<file path="src/rtl/lcd_pkg.sv">
// lcd_pkg: shared definitions for the LCD display path.
//   lcd_src_state_e : pixel-source scheduler states
//   H/V_ACTIVE_DEF  : default active raster size of the 800x480 panel
//   PIX_BLACK       : pixel value emitted during blank frames
package lcd_pkg;

    typedef enum logic [1:0] {
        SHOW_UI      = 2'd0,
        BLANK_TO_IMG = 2'd1,
        SHOW_IMG     = 2'd2,
        BLANK_TO_UI  = 2'd3
    } lcd_src_state_e;

    localparam int          H_ACTIVE_DEF = 800;
    localparam int          V_ACTIVE_DEF = 480;
    localparam logic [23:0] PIX_BLACK    = 24'h000000;

endpackage

</file>
<file path="src/rtl/lcd_src_sched_sw_debounce.sv">
// sw_debounce: 2-FF synchroniser followed by a stability filter.
//   clk, rst_n : clock, asynchronous active-low reset
//   din        : raw asynchronous input
//   dout       : filtered level; follows din once the synchronised value has
//                differed from dout for DEBOUNCE_CYC consecutive cycles
// Latency from a clean din edge to dout is 2 + DEBOUNCE_CYC cycles.
module sw_debounce #(
    parameter int DEBOUNCE_CYC = 330000
) (
    input  logic clk,
    input  logic rst_n,
    input  logic din,
    output logic dout
);

    localparam int CW = (DEBOUNCE_CYC > 1) ? $clog2(DEBOUNCE_CYC) : 1;

    logic          sync1_q, sync2_q, dout_q;
    logic [CW-1:0] cnt_q;

    // Counting only while the synchronised input disagrees with dout; any
    // return to agreement (i.e. a bounce) clears the count.
    always_ff @(posedge clk or negedge rst_n) begin
        if (!rst_n) begin
            sync1_q <= 1'b0;
            sync2_q <= 1'b0;
            dout_q  <= 1'b0;
            cnt_q   <= '0;
        end else begin
            sync1_q <= din;
            sync2_q <= sync1_q;
            if (sync2_q == dout_q) begin
                cnt_q <= '0;
            end else if (cnt_q == CW'(DEBOUNCE_CYC - 1)) begin
                dout_q <= sync2_q;
                cnt_q  <= '0;
            end else begin
                cnt_q <= cnt_q + 1'b1;
            end
        end
    end

    assign dout = dout_q;

endmodule

</file>
<file path="src/rtl/lcd_src_sched.sv">
// lcd_src_sched: frame-synchronous pixel-source scheduler (UI vs image).
//   lcd_clk_33m, rst_n          : pixel clock, asynchronous active-low reset
//   mode_sw                     : raw switch, 1 = image requested
//   calc_done                   : one-cycle pulse, forces UI for HOLD_FRAMES
//   pix_x, pix_y                : raster position from the LCD controller
//   pix_data_ui, pix_data_img   : candidate pixels
//   pix_data                    : selected pixel (black while blanking)
//   src_sel                     : 0 = UI, 1 = image
//   blanking, busy              : high during black transition frames
//   frame_end                   : high on the last active pixel of a frame
// Source changes only on the edge closing a frame_end cycle, so every frame
// comes from a single source.
module lcd_src_sched
    import lcd_pkg::*;
#(
    parameter int H_ACTIVE     = H_ACTIVE_DEF,
    parameter int V_ACTIVE     = V_ACTIVE_DEF,
    parameter int DEBOUNCE_CYC = 330000,
    parameter int BLANK_FRAMES = 2,
    parameter int HOLD_FRAMES  = 60
) (
    input  logic        lcd_clk_33m,
    input  logic        rst_n,
    input  logic        mode_sw,
    input  logic        calc_done,
    input  logic [10:0] pix_x,
    input  logic [10:0] pix_y,
    input  logic [23:0] pix_data_ui,
    input  logic [23:0] pix_data_img,
    output logic [23:0] pix_data,
    output logic        src_sel,
    output logic        blanking,
    output logic        frame_end,
    output logic        busy
);

    localparam int HW = (HOLD_FRAMES  > 0) ? $clog2(HOLD_FRAMES + 1)  : 1;
    localparam int BW = (BLANK_FRAMES > 0) ? $clog2(BLANK_FRAMES + 1) : 1;

    logic           sw_db;
    logic           want_img;
    lcd_src_state_e state_q, state_d;
    logic [HW-1:0]  hold_cnt_q, hold_cnt_d;
    logic [BW-1:0]  blank_cnt_q, blank_cnt_d;

    sw_debounce #(.DEBOUNCE_CYC(DEBOUNCE_CYC)) u_sw_debounce (
        .clk   (lcd_clk_33m),
        .rst_n (rst_n),
        .din   (mode_sw),
        .dout  (sw_db)
    );

    assign frame_end = (pix_x == 11'(H_ACTIVE - 1)) && (pix_y == 11'(V_ACTIVE - 1));

    // calc_done vetoes the image in its own cycle so a pulse coinciding with
    // frame_end already starts the change back to UI.
    assign want_img = sw_db && (hold_cnt_q == '0) && !calc_done;

    always_comb begin
        hold_cnt_d = hold_cnt_q;
        if (calc_done)
            hold_cnt_d = HW'(HOLD_FRAMES);
        else if (frame_end && (hold_cnt_q != '0))
            hold_cnt_d = hold_cnt_q - 1'b1;
    end

    always_comb begin
        state_d     = state_q;
        blank_cnt_d = blank_cnt_q;
        if (frame_end) begin
            case (state_q)
                SHOW_UI: if (want_img) begin
                    if (BLANK_FRAMES == 0) begin
                        state_d = SHOW_IMG;
                    end else begin
                        state_d     = BLANK_TO_IMG;
                        blank_cnt_d = BW'(BLANK_FRAMES);
                    end
                end
                BLANK_TO_IMG: begin
                    if (!want_img)                 state_d = SHOW_UI;
                    else if (blank_cnt_q == BW'(1)) state_d = SHOW_IMG;
                    else                           blank_cnt_d = blank_cnt_q - 1'b1;
                end
                SHOW_IMG: if (!want_img) begin
                    if (BLANK_FRAMES == 0) begin
                        state_d = SHOW_UI;
                    end else begin
                        state_d     = BLANK_TO_UI;
                        blank_cnt_d = BW'(BLANK_FRAMES);
                    end
                end
                BLANK_TO_UI: begin
                    if (want_img)                  state_d = SHOW_IMG;
                    else if (blank_cnt_q == BW'(1)) state_d = SHOW_UI;
                    else                           blank_cnt_d = blank_cnt_q - 1'b1;
                end
                default: state_d = SHOW_UI;
            endcase
        end
    end

    always_ff @(posedge lcd_clk_33m or negedge rst_n) begin
        if (!rst_n) begin
            state_q     <= SHOW_UI;
            hold_cnt_q  <= '0;
            blank_cnt_q <= '0;
        end else begin
            state_q     <= state_d;
            hold_cnt_q  <= hold_cnt_d;
            blank_cnt_q <= blank_cnt_d;
        end
    end

    // Outputs decode the registered state only, so an asynchronous reset
    // takes effect on the pixel path immediately.
    assign src_sel  = (state_q == SHOW_IMG) || (state_q == BLANK_TO_UI);
    assign blanking = (state_q == BLANK_TO_IMG) || (state_q == BLANK_TO_UI);
    assign busy     = blanking;
    assign pix_data = blanking ? PIX_BLACK : (src_sel ? pix_data_img : pix_data_ui);

endmodule
</file>
<file path="config.mk">
export PLATFORM = ihp-sg13g2
export DESIGN_NAME = lcd_src_sched
export DESIGN_NICKNAME = d
export VERILOG_FILES = /design/src/rtl/lcd_pkg.sv /design/src/rtl/lcd_src_sched_sw_debounce.sv /design/src/rtl/lcd_src_sched.sv
export SDC_FILE = /design/constraint.sdc
export NUM_CORES = 1
export LEC_CHECK = 0
export BUFFER_PORTS_ARGS = -buffer_cell sg13g2_buf_2
export CAP_MARGIN = 0
export CORE_UTILIZATION = 50
export CTS_BUF_LIST = sg13g2_buf_16
export DETAILED_ROUTE_END_ITERATION = 6
export PLACE_DENSITY_LB_ADDON = 0.12
export REMOVE_ABC_BUFFERS = 1
export SYNTH_ARGS = -nofsm -noshare
export SYNTH_HDL_FRONTEND = slang
export SYNTH_SLANG_ARGS = --single-unit
</file>
<file path="constraint.sdc">
create_clock -name lcd_clk_33m -period 2.8 [get_ports lcd_clk_33m]
set_input_delay 0.28 -clock lcd_clk_33m [delete_from_list [all_inputs] [get_ports lcd_clk_33m]]
set_output_delay 0.28 -clock lcd_clk_33m [all_outputs]
set_load 0.05 [all_outputs]
</file>
==> results.toml, run 1 <==
[floorplan]
dieArea_mm2 = 0.01437
num_tap_cells = 0
core_mm2 = 0.007025
rows = 22
die_w_um = 119.9
io_pins = 102
initial_core_util = 0.5127
fp.dieH_um = 119.9

[detailed_routing]
antenna_left = 0
avgRoutedWirePerCell_um = 21.57
first_iter_violations = 67
remaining_drc_errors = 0
num_vias = 1916
vias_per_cell = 5.322
wirelength_um = 7764
drt_first_pass_iters = 4

[worst_setup_path]
crit_fanout = 8
r2r_cells = 5
cp-end-kind = "primary output"
crit_path_start_kind = "register"
cp_data_arrival_time_ps = 1160
r2r_start = "u_sw_debounce.cnt_q[0]"
reg2reg_slack_ps = 1440
critPathKind = "reg -> out"
critical_path_required_ps = 2520
r2r_end = "u_sw_debounce.cnt_q[18]"

[layout]
nets = 436
fillers = 345
ff_latch_area_mm2 = 0.001568
area_growth_pct = 37.58
drive_gt1_frac = 0.3250
utilization = 0.7053
multi_input_area_mm2 = 0.001898
diodes = 0

[yosys]
synth_warnings = 1
ys_seq_area_frac = 0.4353
yosys-top-cells-count = "39 x nand2_1, 32 x dfrbpq_1, 30 x nand2b_1"
synth.area.top_cells = "dfrbpq_1 44%, nand2_1 7.9%, nand2b_1 7.6%"
synth_area_per_cell_um2 = 14.64
netlist_instances = 246
yosysMostFrequentCell = "nand2_1"
synth_top_cell_area_share = 0.4353
synth_area_leader_cell = "dfrbpq_1"
synth_seq_cells = 32
syn_area_mm2 = 0.003602
ys_types = 27
synth-main-ff-cell = "dfrbpq_1"

[run_status]
status = "finished clean"

[timing]
slew_viol_final = 0
fin_crit_ps = 1442
finalSetupViolCount = 0
layout_setup_ws_ps = 1358
tns_ps = 0
slew_headroom = 0.8256
fmax_mhz = 693.3
rsz0062_at_grt = "false"
drv_fanout = 0
fin_worst_skew_ps = 1.450
report.final.hold_viol_count = 0
post-route-period-util = 0.5152
tightest_slew_ps = 437.2

[global_route]
grt_pass1_wl_um = 11730
grt_use_total = 0.07288
grt_max_degree = 9
grt_antenna_before_repair = 0
grt.overflow.total = 0
grt_pass1_vias = 1921

[min_path]
worstHoldStart = "u_sw_debounce.sync1_q"
min_path_type = "reg -> reg"
hold_depth = 0
hold-path-endpoint = "u_sw_debounce.sync2_q"

[clock_network]
root_buffer = "buf_16"
hold_buffers = 0
clock_path_buffers = 2
cts_repair_resize_count = 0
cts_htree_levels = 3
numCtsBuffers = 9
clock_latency_ps = 160
cts_sinks = 32
clkTransAtPathRegs_ps = 20
cts_tree = "built"
postCtsSetupBuffers = 0

[power_and_ir_drop]
power_leakage_nw = 163.2
total_power_w = 0.001292
power.density_mw_per_mm2 = 260.6
peakVddDrop_mv = 3.955

[placement]
place_ws_ps = 1353
gp_congestion = 0.4481
dp_hpwl_um = 6311
port_buffers = 101

[flow_run]
drv_cap = 0
[kinds of logic after synthesis]
logic type      Yosys count  synth area share
compound gates           36           0.09320
simple gates            136            0.3431
flops                    32            0.4353
buf+inv                  20           0.03778
xor+xnor                 20           0.08060
mux                       2           0.01008
[critical path, cell delays in order (launching register included)]
cell and delay (ps):
dfrbpq_1 230, buf_1 160, buf_1 140, buf_1 130, nand2_1 70, a21oi_1 90
buf_2 180
[registers in the layout (all words and copies together), names as in the netlist]
name and flops:
hold_cnt_q 6, u_sw_debounce.cnt_q 19, state_q 2, u_sw_debounce.sync2_q 1
blank_cnt_q 2, u_sw_debounce.sync1_q 1, u_sw_debounce.dout 1
[metrics by stage]
step / std cells / cell area, µm² / hold WS, ps
4_1_cts: 360 / 4955 / 189.7
3_5_place_dp: 351 / 4547 / 184.2
3_3_place_gp: 351 / 4547 / 184.9
6_report: 360 / 4955 / 189.5
2_1_floorplan: 234 / 3514 / 183.6
5_1_grt: 360 / 4955 / 191.0
[layout by cell type (no fill, tap or decap)]
cell type	instances
nand2b_1	30
or4_1	3
o21ai_1	6
nor4_1	1
a21o_1	1
xor2_1	10
inv_1	7
inv_4	1
buf_2	101
a221oi_1	1
nand3_1	8
nor2b_1	3
nor4_2	5
dfrbpq_1	32
nand2_1	39
or3_1	1
xnor2_1	10
and2_1	3
a21oi_1	28
buf_16	9
nor3_2	1
nor3_1	4
buf_1	16
nand3b_1	2
or2_1	2
nand4_1	8
nor2_1	25
mux2_1	2
and3_1	1
[report_power, final]
group	total (W)	internal (W)	switching, W
clock	0.000619	0.000465	0.000154
combinational	0.0000555	0.0000331	0.0000224
sequential	0.000617	0.000614	0.00000278
[worst max-delay path by stage]
stage	start	endpoint	cells past startpoint
final	state_q[1]	pix_data[19]	6
after global routing	state_q[1]	pix_data[19]	6
after CTS	pix_x[1]	frame_end	6
after detailed placement	pix_x[1]	frame_end	6
after global placement	pix_x[1]	frame_end	6
after floorplan	state_q[1]	pix_data[22]	2
[final cells by class]
cell class              count  share of cell area
repair buffers            117              0.2083
multi-input cells         194              0.3830
flip-flops and latches     32              0.3164
clock buffers               9             0.08239
inverters                   8            0.009886
[metal layers]
layer   wire length, µm  part of all wire  vias up  global-route usage
Metal5                0                 0        -                   0
Metal4              105             0.014        0                   0
Metal3             3598              0.46       20              0.1174
Metal2             4059              0.52      814              0.1817
Metal1                -                 -     1082                   -
No activity file was read; power rests on OpenSTA's default activity.
==> inputs of run 2 (changes only) <==
CORE_UTILIZATION = 49   (was 50)
clock period = 1.5 ns   (was 2.8 ns; I/O delays follow)
==> run 2 against run 1 <==
Combinational power up 87%. Largest power group is now registers. Highest routed layer unchanged. Critical path depth down 1. Worst setup slack got worse by 1100 ps. Sequential power grew 86%. Via count is 0.52% higher. Sequential share of layout area is 0.18 points lower. Clock skew up 1.0 ps. Critical path type unchanged. Routed wire length down 1.5%. Clock-buffer cell count unchanged.
==> results.toml, run 2 (synthesis gave the netlist of run 1 again) <==
[detailed_routing]
remaining_drc_errors = 0
wl_metal4_um = 42
wirelength_um = 7648
first_iter_violations = 59
antenna_left = 0
wl_metal3_um = 3594
drt_first_pass_iters = 4
metal2_length_um = 4011
vias_per_cell = 5.291
num_vias = 1926
avgRoutedWirePerCell_um = 21.01

[flow_run]
drv_cap = 0

[layout]
largest_reg_flops = 19
nets = 440
top_register = "u_sw_debounce.cnt_q"
final_cell_mix = "101 x buf_2, 39 x nand2_1, 32 x dfrbpq_1, 30 x nand2b_1, 28 x a21oi_1"
area_growth_pct = 38.39
drive_gt1_frac = 0.3214
top_regs = "u_sw_debounce.cnt_q: 19 flops, hold_cnt_q: 6 flops"
diodes = 0
final_cells = 364
final_common_cell = "buf_2"

[worst_setup_path]
crit_fanout = 8
critical_path_required_ps = 1350
crit_path_start_kind = "register"
critPathKind = "reg -> out"
cp-end-kind = "primary output"
cp_data_arrival_time_ps = 1060
r2r_cells = 5

[clock_network]
clock_latency_ps = 160
numCtsBuffers = 9
postCtsSetupBuffers = 0
root_buffer = "buf_16"
clkTransAtPathRegs_ps = 20
cts_htree_levels = 3
cts_sinks = 32
cts_repair_resize_count = 0
clock_path_buffers = 2
cts_tree = "built"
hold_buffers = 0

[timing]
slew_viol_final = 0
report.final.hold_viol_count = 0
tns_ps = 0
fin_crit_ps = 1208
post-route-period-util = 0.8056
finalSetupViolCount = 0
fmax_mhz = 827.5
rsz0062_at_grt = "false"
tightest_slew_ps = 321.5
fin_worst_skew_ps = 2.471
slew_headroom = 0.8718
drv_fanout = 0

[floorplan]
core_mm2 = 0.007105
dieArea_mm2 = 0.01458
io_pins = 102
initial_core_util = 0.5069
num_tap_cells = 0
rows = 22
die_w_um = 120.7
fp.dieH_um = 120.7

[min_path]
hold_depth = 1
min_path_type = "in -> reg"

[power_and_ir_drop]
clkPwrFrac = 0.478
p_comb_frac = 0.043
power.density_mw_per_mm2 = 482.8
seqPwrFrac = 0.479
intPower_w = 0.002076
switchingPower_w = 0.0003299
peakVddDrop_mv = 7.392
power_leakage_nw = 166.4
swShare = 0.1371

[placement]
gp_congestion = 0.4479
dp_hpwl_um = 6216
placed_cells = 355
port_buffers = 101

[run_status]
status = "finished clean"

[global_route]
grt_pass1_wl_um = 11790
grt_use_total = 0.07088
grt.overflow.total = 0
grt_pass1_vias = 1991
grt_antenna_before_repair = 0
grt_max_degree = 9
-- run 2: cell types whose count changed in the layout (fill, tap and decap cells not counted), sizes merged --
cell,previous run,this run
buf,126,130
-- run 2: path summary, 6_finish.rpt --
kind,to,slack [ps],startpoint
setup reg to reg,blank_cnt_q[0],330,hold_cnt_q[3]
hold / removal,u_sw_debounce.sync1_q,80,mode_sw
setup / recovery,pix_data[22],290,state_q[1]
min in group asynchronous,u_sw_debounce.cnt_q[13],230,rst_n
max in group asynchronous,hold_cnt_q[2],850,rst_n
hold reg to reg,u_sw_debounce.sync2_q,190,u_sw_debounce.sync1_q
-- run 2: cell type report --
class	instances	area [µm²]
Multi-Input combinational cell	194	1898
Inverter	8	48.99
Fill cell	350	2121
Sequential cell	32	1568
Clock buffer	9	408.2
Timing Repair Buffer	121	1061
-- run 2: metrics by stage --
stage / util / hold WS [ps] / total power [W] / cell area [µm²] / setup WS, ps
4_1_cts: 0.7015 / 74.94 / 0.002419 / 4984 / 267.1
3_5_place_dp: 0.6440 / 186.5 / 0.001262 / 4576 / 291.7
2_1_floorplan: - / 182.2 / 0.001182 / 3514 / 179.0
3_3_place_gp: 0.6440 / 185.6 / 0.001258 / 4576 / 297.9
6_report: 0.7015 / 83.69 / 0.002406 / 4984 / 291.6
5_1_grt: 0.7015 / 76.39 / 0.002467 / 4984 / 193.6
-- run 2: worst max-delay path: stages (launching register included) --
cell	delay [ps]
dfrbpq_1	250
buf_1	170
buf_1	170
nand2_1	80
a21oi_1	80
buf_2	160
-- run 2: layer usage --
metal / up-vias / share of wire / global-route usage
Metal1: 1084 / - / -
Metal2: 832 / 0.52 / 0.1750
Metal3: 10 / 0.47 / 0.1152
Metal4: 0 / 0.0055 / 0
Metal5: - / 0 / 0
-- run 2: power groups by stage --
stage / clock, W / sequential (W) / combinational [W]
2_1_floorplan: 0 / 0.00116 / 0.0000239
3_3_place_gp: 0 / 0.00116 / 0.0000999
3_5_place_dp: 0 / 0.00116 / 0.000103
4_1_cts: 0.00116 / 0.00115 / 0.000104
5_1_grt: 0.00120 / 0.00115 / 0.000114
6_report: 0.00115 / 0.00115 / 0.000104
==> inputs of run 3 (changes only) <==
ABC_AREA = 1   (was default)
CORE_UTILIZATION = 43   (was 49)
clock period = 1.1 ns   (was 1.5 ns; I/O delays follow)
==> run 3 against run 2 <==
The run now ends with setup timing unresolved. Routed wire length up 19%. Power up 37%. Hold slack worse by 42 ps. Critical endpoint is now u_sw_debounce.cnt_q[16]. Combinational power up 45%. Design area up 10%. Largest power group is now the clock network.
==> results.toml, run 3 <==
[layout]
ff_latch_area_mm2 = 0.001573
area_growth_pct = 62.74
utilization = 0.7180
largest_reg_flops = 19
diodes = 0
drive_gt1_frac = 0.3867
fin_area_mm2 = 0.005483
fillers = 376
top_register = "u_sw_debounce.cnt_q"
multi_input_area_mm2 = 0.001526
final_common_cell = "buf_2"
top_regs = "u_sw_debounce.cnt_q: 19 flops, hold_cnt_q: 6 flops"
final_cell_mix = "112 x buf_2, 65 x buf_1, 45 x inv_1, 29 x dfrbpq_1"
nets = 513

[floorplan]
fp.dieH_um = 123.5
io_pins = 102
die_w_um = 123.5
rows = 23
num_tap_cells = 0
initial_core_util = 0.4412
core_mm2 = 0.007637
dieArea_mm2 = 0.01526

[timing]
drv_fanout = 0
tightest_slew_ps = 237.5
fin_worst_skew_ps = 3.415
whs_ps = 42.17
finalSetupViolCount = 14
fmax_mhz = 655.8
report.final.hold_viol_count = 0
fin_crit_ps = 1525
layout_setup_ws_ps = -424.8
post-route-period-util = 1.386
slew_viol_final = 0
slew_headroom = 0.9053
rsz0062_at_grt = "true"

[clock_network]
cts_htree_levels = 3
cts_sinks = 32
cts_tree = "built"
clock_latency_ps = 160
numCtsBuffers = 9
root_buffer = "buf_16"
clock_path_buffers = 2
clkTransAtPathRegs_ps = 20

[yosys]
yosysMostFrequentCell = "inv_1"
synth-main-ff-cell = "dfrbpq_1"
synth.area.top_cells = "dfrbpq_1 47%, inv_1 9.0%, a21oi_1 7.5%"
synth_area_per_cell_um2 = 13.32
synth_top_cell_area_share = 0.4653
syn_area_mm2 = 0.003369
yosys-top-cells-count = "56 x inv_1, 32 x dfrbpq_1, 28 x a21oi_1, 28 x o21ai_1, 27 x nor2_1"
netlist_instances = 253
synth_warnings = 1
ys_types = 20
synth_area_leader_cell = "dfrbpq_1"
ys_seq_area_frac = 0.4653
synth_seq_cells = 32

[worst_setup_path]
crit_fanout = 2
critPathKind = "reg -> reg"
crit_chain = "nand2_2 > nor3_2 > nand4_1 > nor3_2 > nand3_1 > nor3_2 > nand3_1 > buf_2 > buf_8 > nor2_2 > nor2_1 > nor3_1"
critical_path_required_ps = 1130
cp-end-kind = "register"
cpMaxStageDelayCell = "dfrbpq_2"
crit_path_start_kind = "register"
cp_common_cell = "nor3_2"
reg2reg_slack_ps = -420
cp_data_arrival_time_ps = 1550
slowest_delay_ps = 190

[power_and_ir_drop]
peakVddDrop_mv = 8.603
power_leakage_nw = 176.6
power.density_mw_per_mm2 = 602.7

[detailed_routing]
wirelength_um = 9115
vias_per_cell = 5.092
drt_first_pass_iters = 4
remaining_drc_errors = 0
antenna_left = 0
first_iter_violations = 77
num_vias = 2225
avgRoutedWirePerCell_um = 20.86

[placement]
dp_hpwl_um = 7049
place_area_mm2 = 0.004727
gp_congestion = 0.5986
port_buffers = 101

[global_route]
grt_use_total = 0.08144
grt_antenna_before_repair = 0
grt.overflow.total = 0
grt_max_degree = 9
grt_pass1_vias = 2257
grt_pass1_wl_um = 14190

[run_status]
violations = "setup timing"
status = "finished, violations left"

[flow_run]
drv_cap = 0

[min_path]
min_path_type = "in -> reg"
## run 3: cell count changes in the layout (fill, tap and decap cells not counted), moves of 10 or more
cell / change
nand2b_1: -27
buf_2: +11
buf_1: +45
inv_2: +10
nor3_1: +10
inv_1: +38
nand2_1: -28
o21ai_1: +22
## run 3: kinds of logic after synthesis
family | share of synthesized area
AO/OA/AOI/OAI | 0.1508
XOR/XNOR | 0.008616
buffers and inverters | 0.1120
flip-flops | 0.4653
multiplexers | 0.01077
AND/OR/NAND/NOR | 0.2526
## run 3: metal layers
metal   routed length (µm)  track usage  vias to the layer above
Metal1                   -            -                     1215
Metal2                5142       0.2142                      962
Metal3                3724       0.1221                       48
Metal4                 248     0.001532                        0
Metal5                   0            0                        -
## run 3: final cells by class
cell class,instances,share of cell area
clock buffer,9,0.07445
inverter,56,0.06122
sequential,32,0.2869
timing repair buffer,185,0.2991
multi-input combinational,155,0.2783
## run 3: final timing paths
check	endpoint	startpoint	cells past startpoint
min	u_sw_debounce.sync1_q	mode_sw	1
max reg2reg	u_sw_debounce.cnt_q[16]	u_sw_debounce.cnt_q[1]	12
min in group asynchronous	u_sw_debounce.cnt_q[8]	rst_n	1
max	u_sw_debounce.cnt_q[16]	u_sw_debounce.cnt_q[1]	12
max in group asynchronous	u_sw_debounce.cnt_q[15]	rst_n	4
min reg2reg	u_sw_debounce.sync2_q	u_sw_debounce.sync1_q	0
## run 3: repair_timing
item / in CTS / in global routing
pin swaps: 3 / 11
hold buffers: 0 / 0
resized for setup: 17 / 43
endpoints found under the setup margin: 14 / 47
setup buffers: 16 / 16
## run 3: critical path, delay by kind of cell (launching register included)
family / cells / cell delay (ps)
buf+inv: 2 / 200
flops: 1 / 190
simple gates: 10 / 990
## run 3: where the power goes
group / total [W] / switching, W / internal, W
Clock: 0.00159 / 0.000408 / 0.00118
Combinational: 0.000151 / 0.0000655 / 0.0000854
Sequential: 0.00156 / 0.00000389 / 0.00156
## run 3: through the flow
stage          total power, W  setup WS, ps  setup TNS [ps]  instances
2_1_floorplan        0.001594        -445.7          -12030        243
3_3_place_gp         0.001710        -268.7           -1858        411
3_5_place_dp         0.001716        -363.8           -2874        412
4_1_cts              0.003314        -327.3           -2275        437
5_1_grt              0.003383        -584.2           -4669        437
6_report             0.003305        -424.8           -2587        437
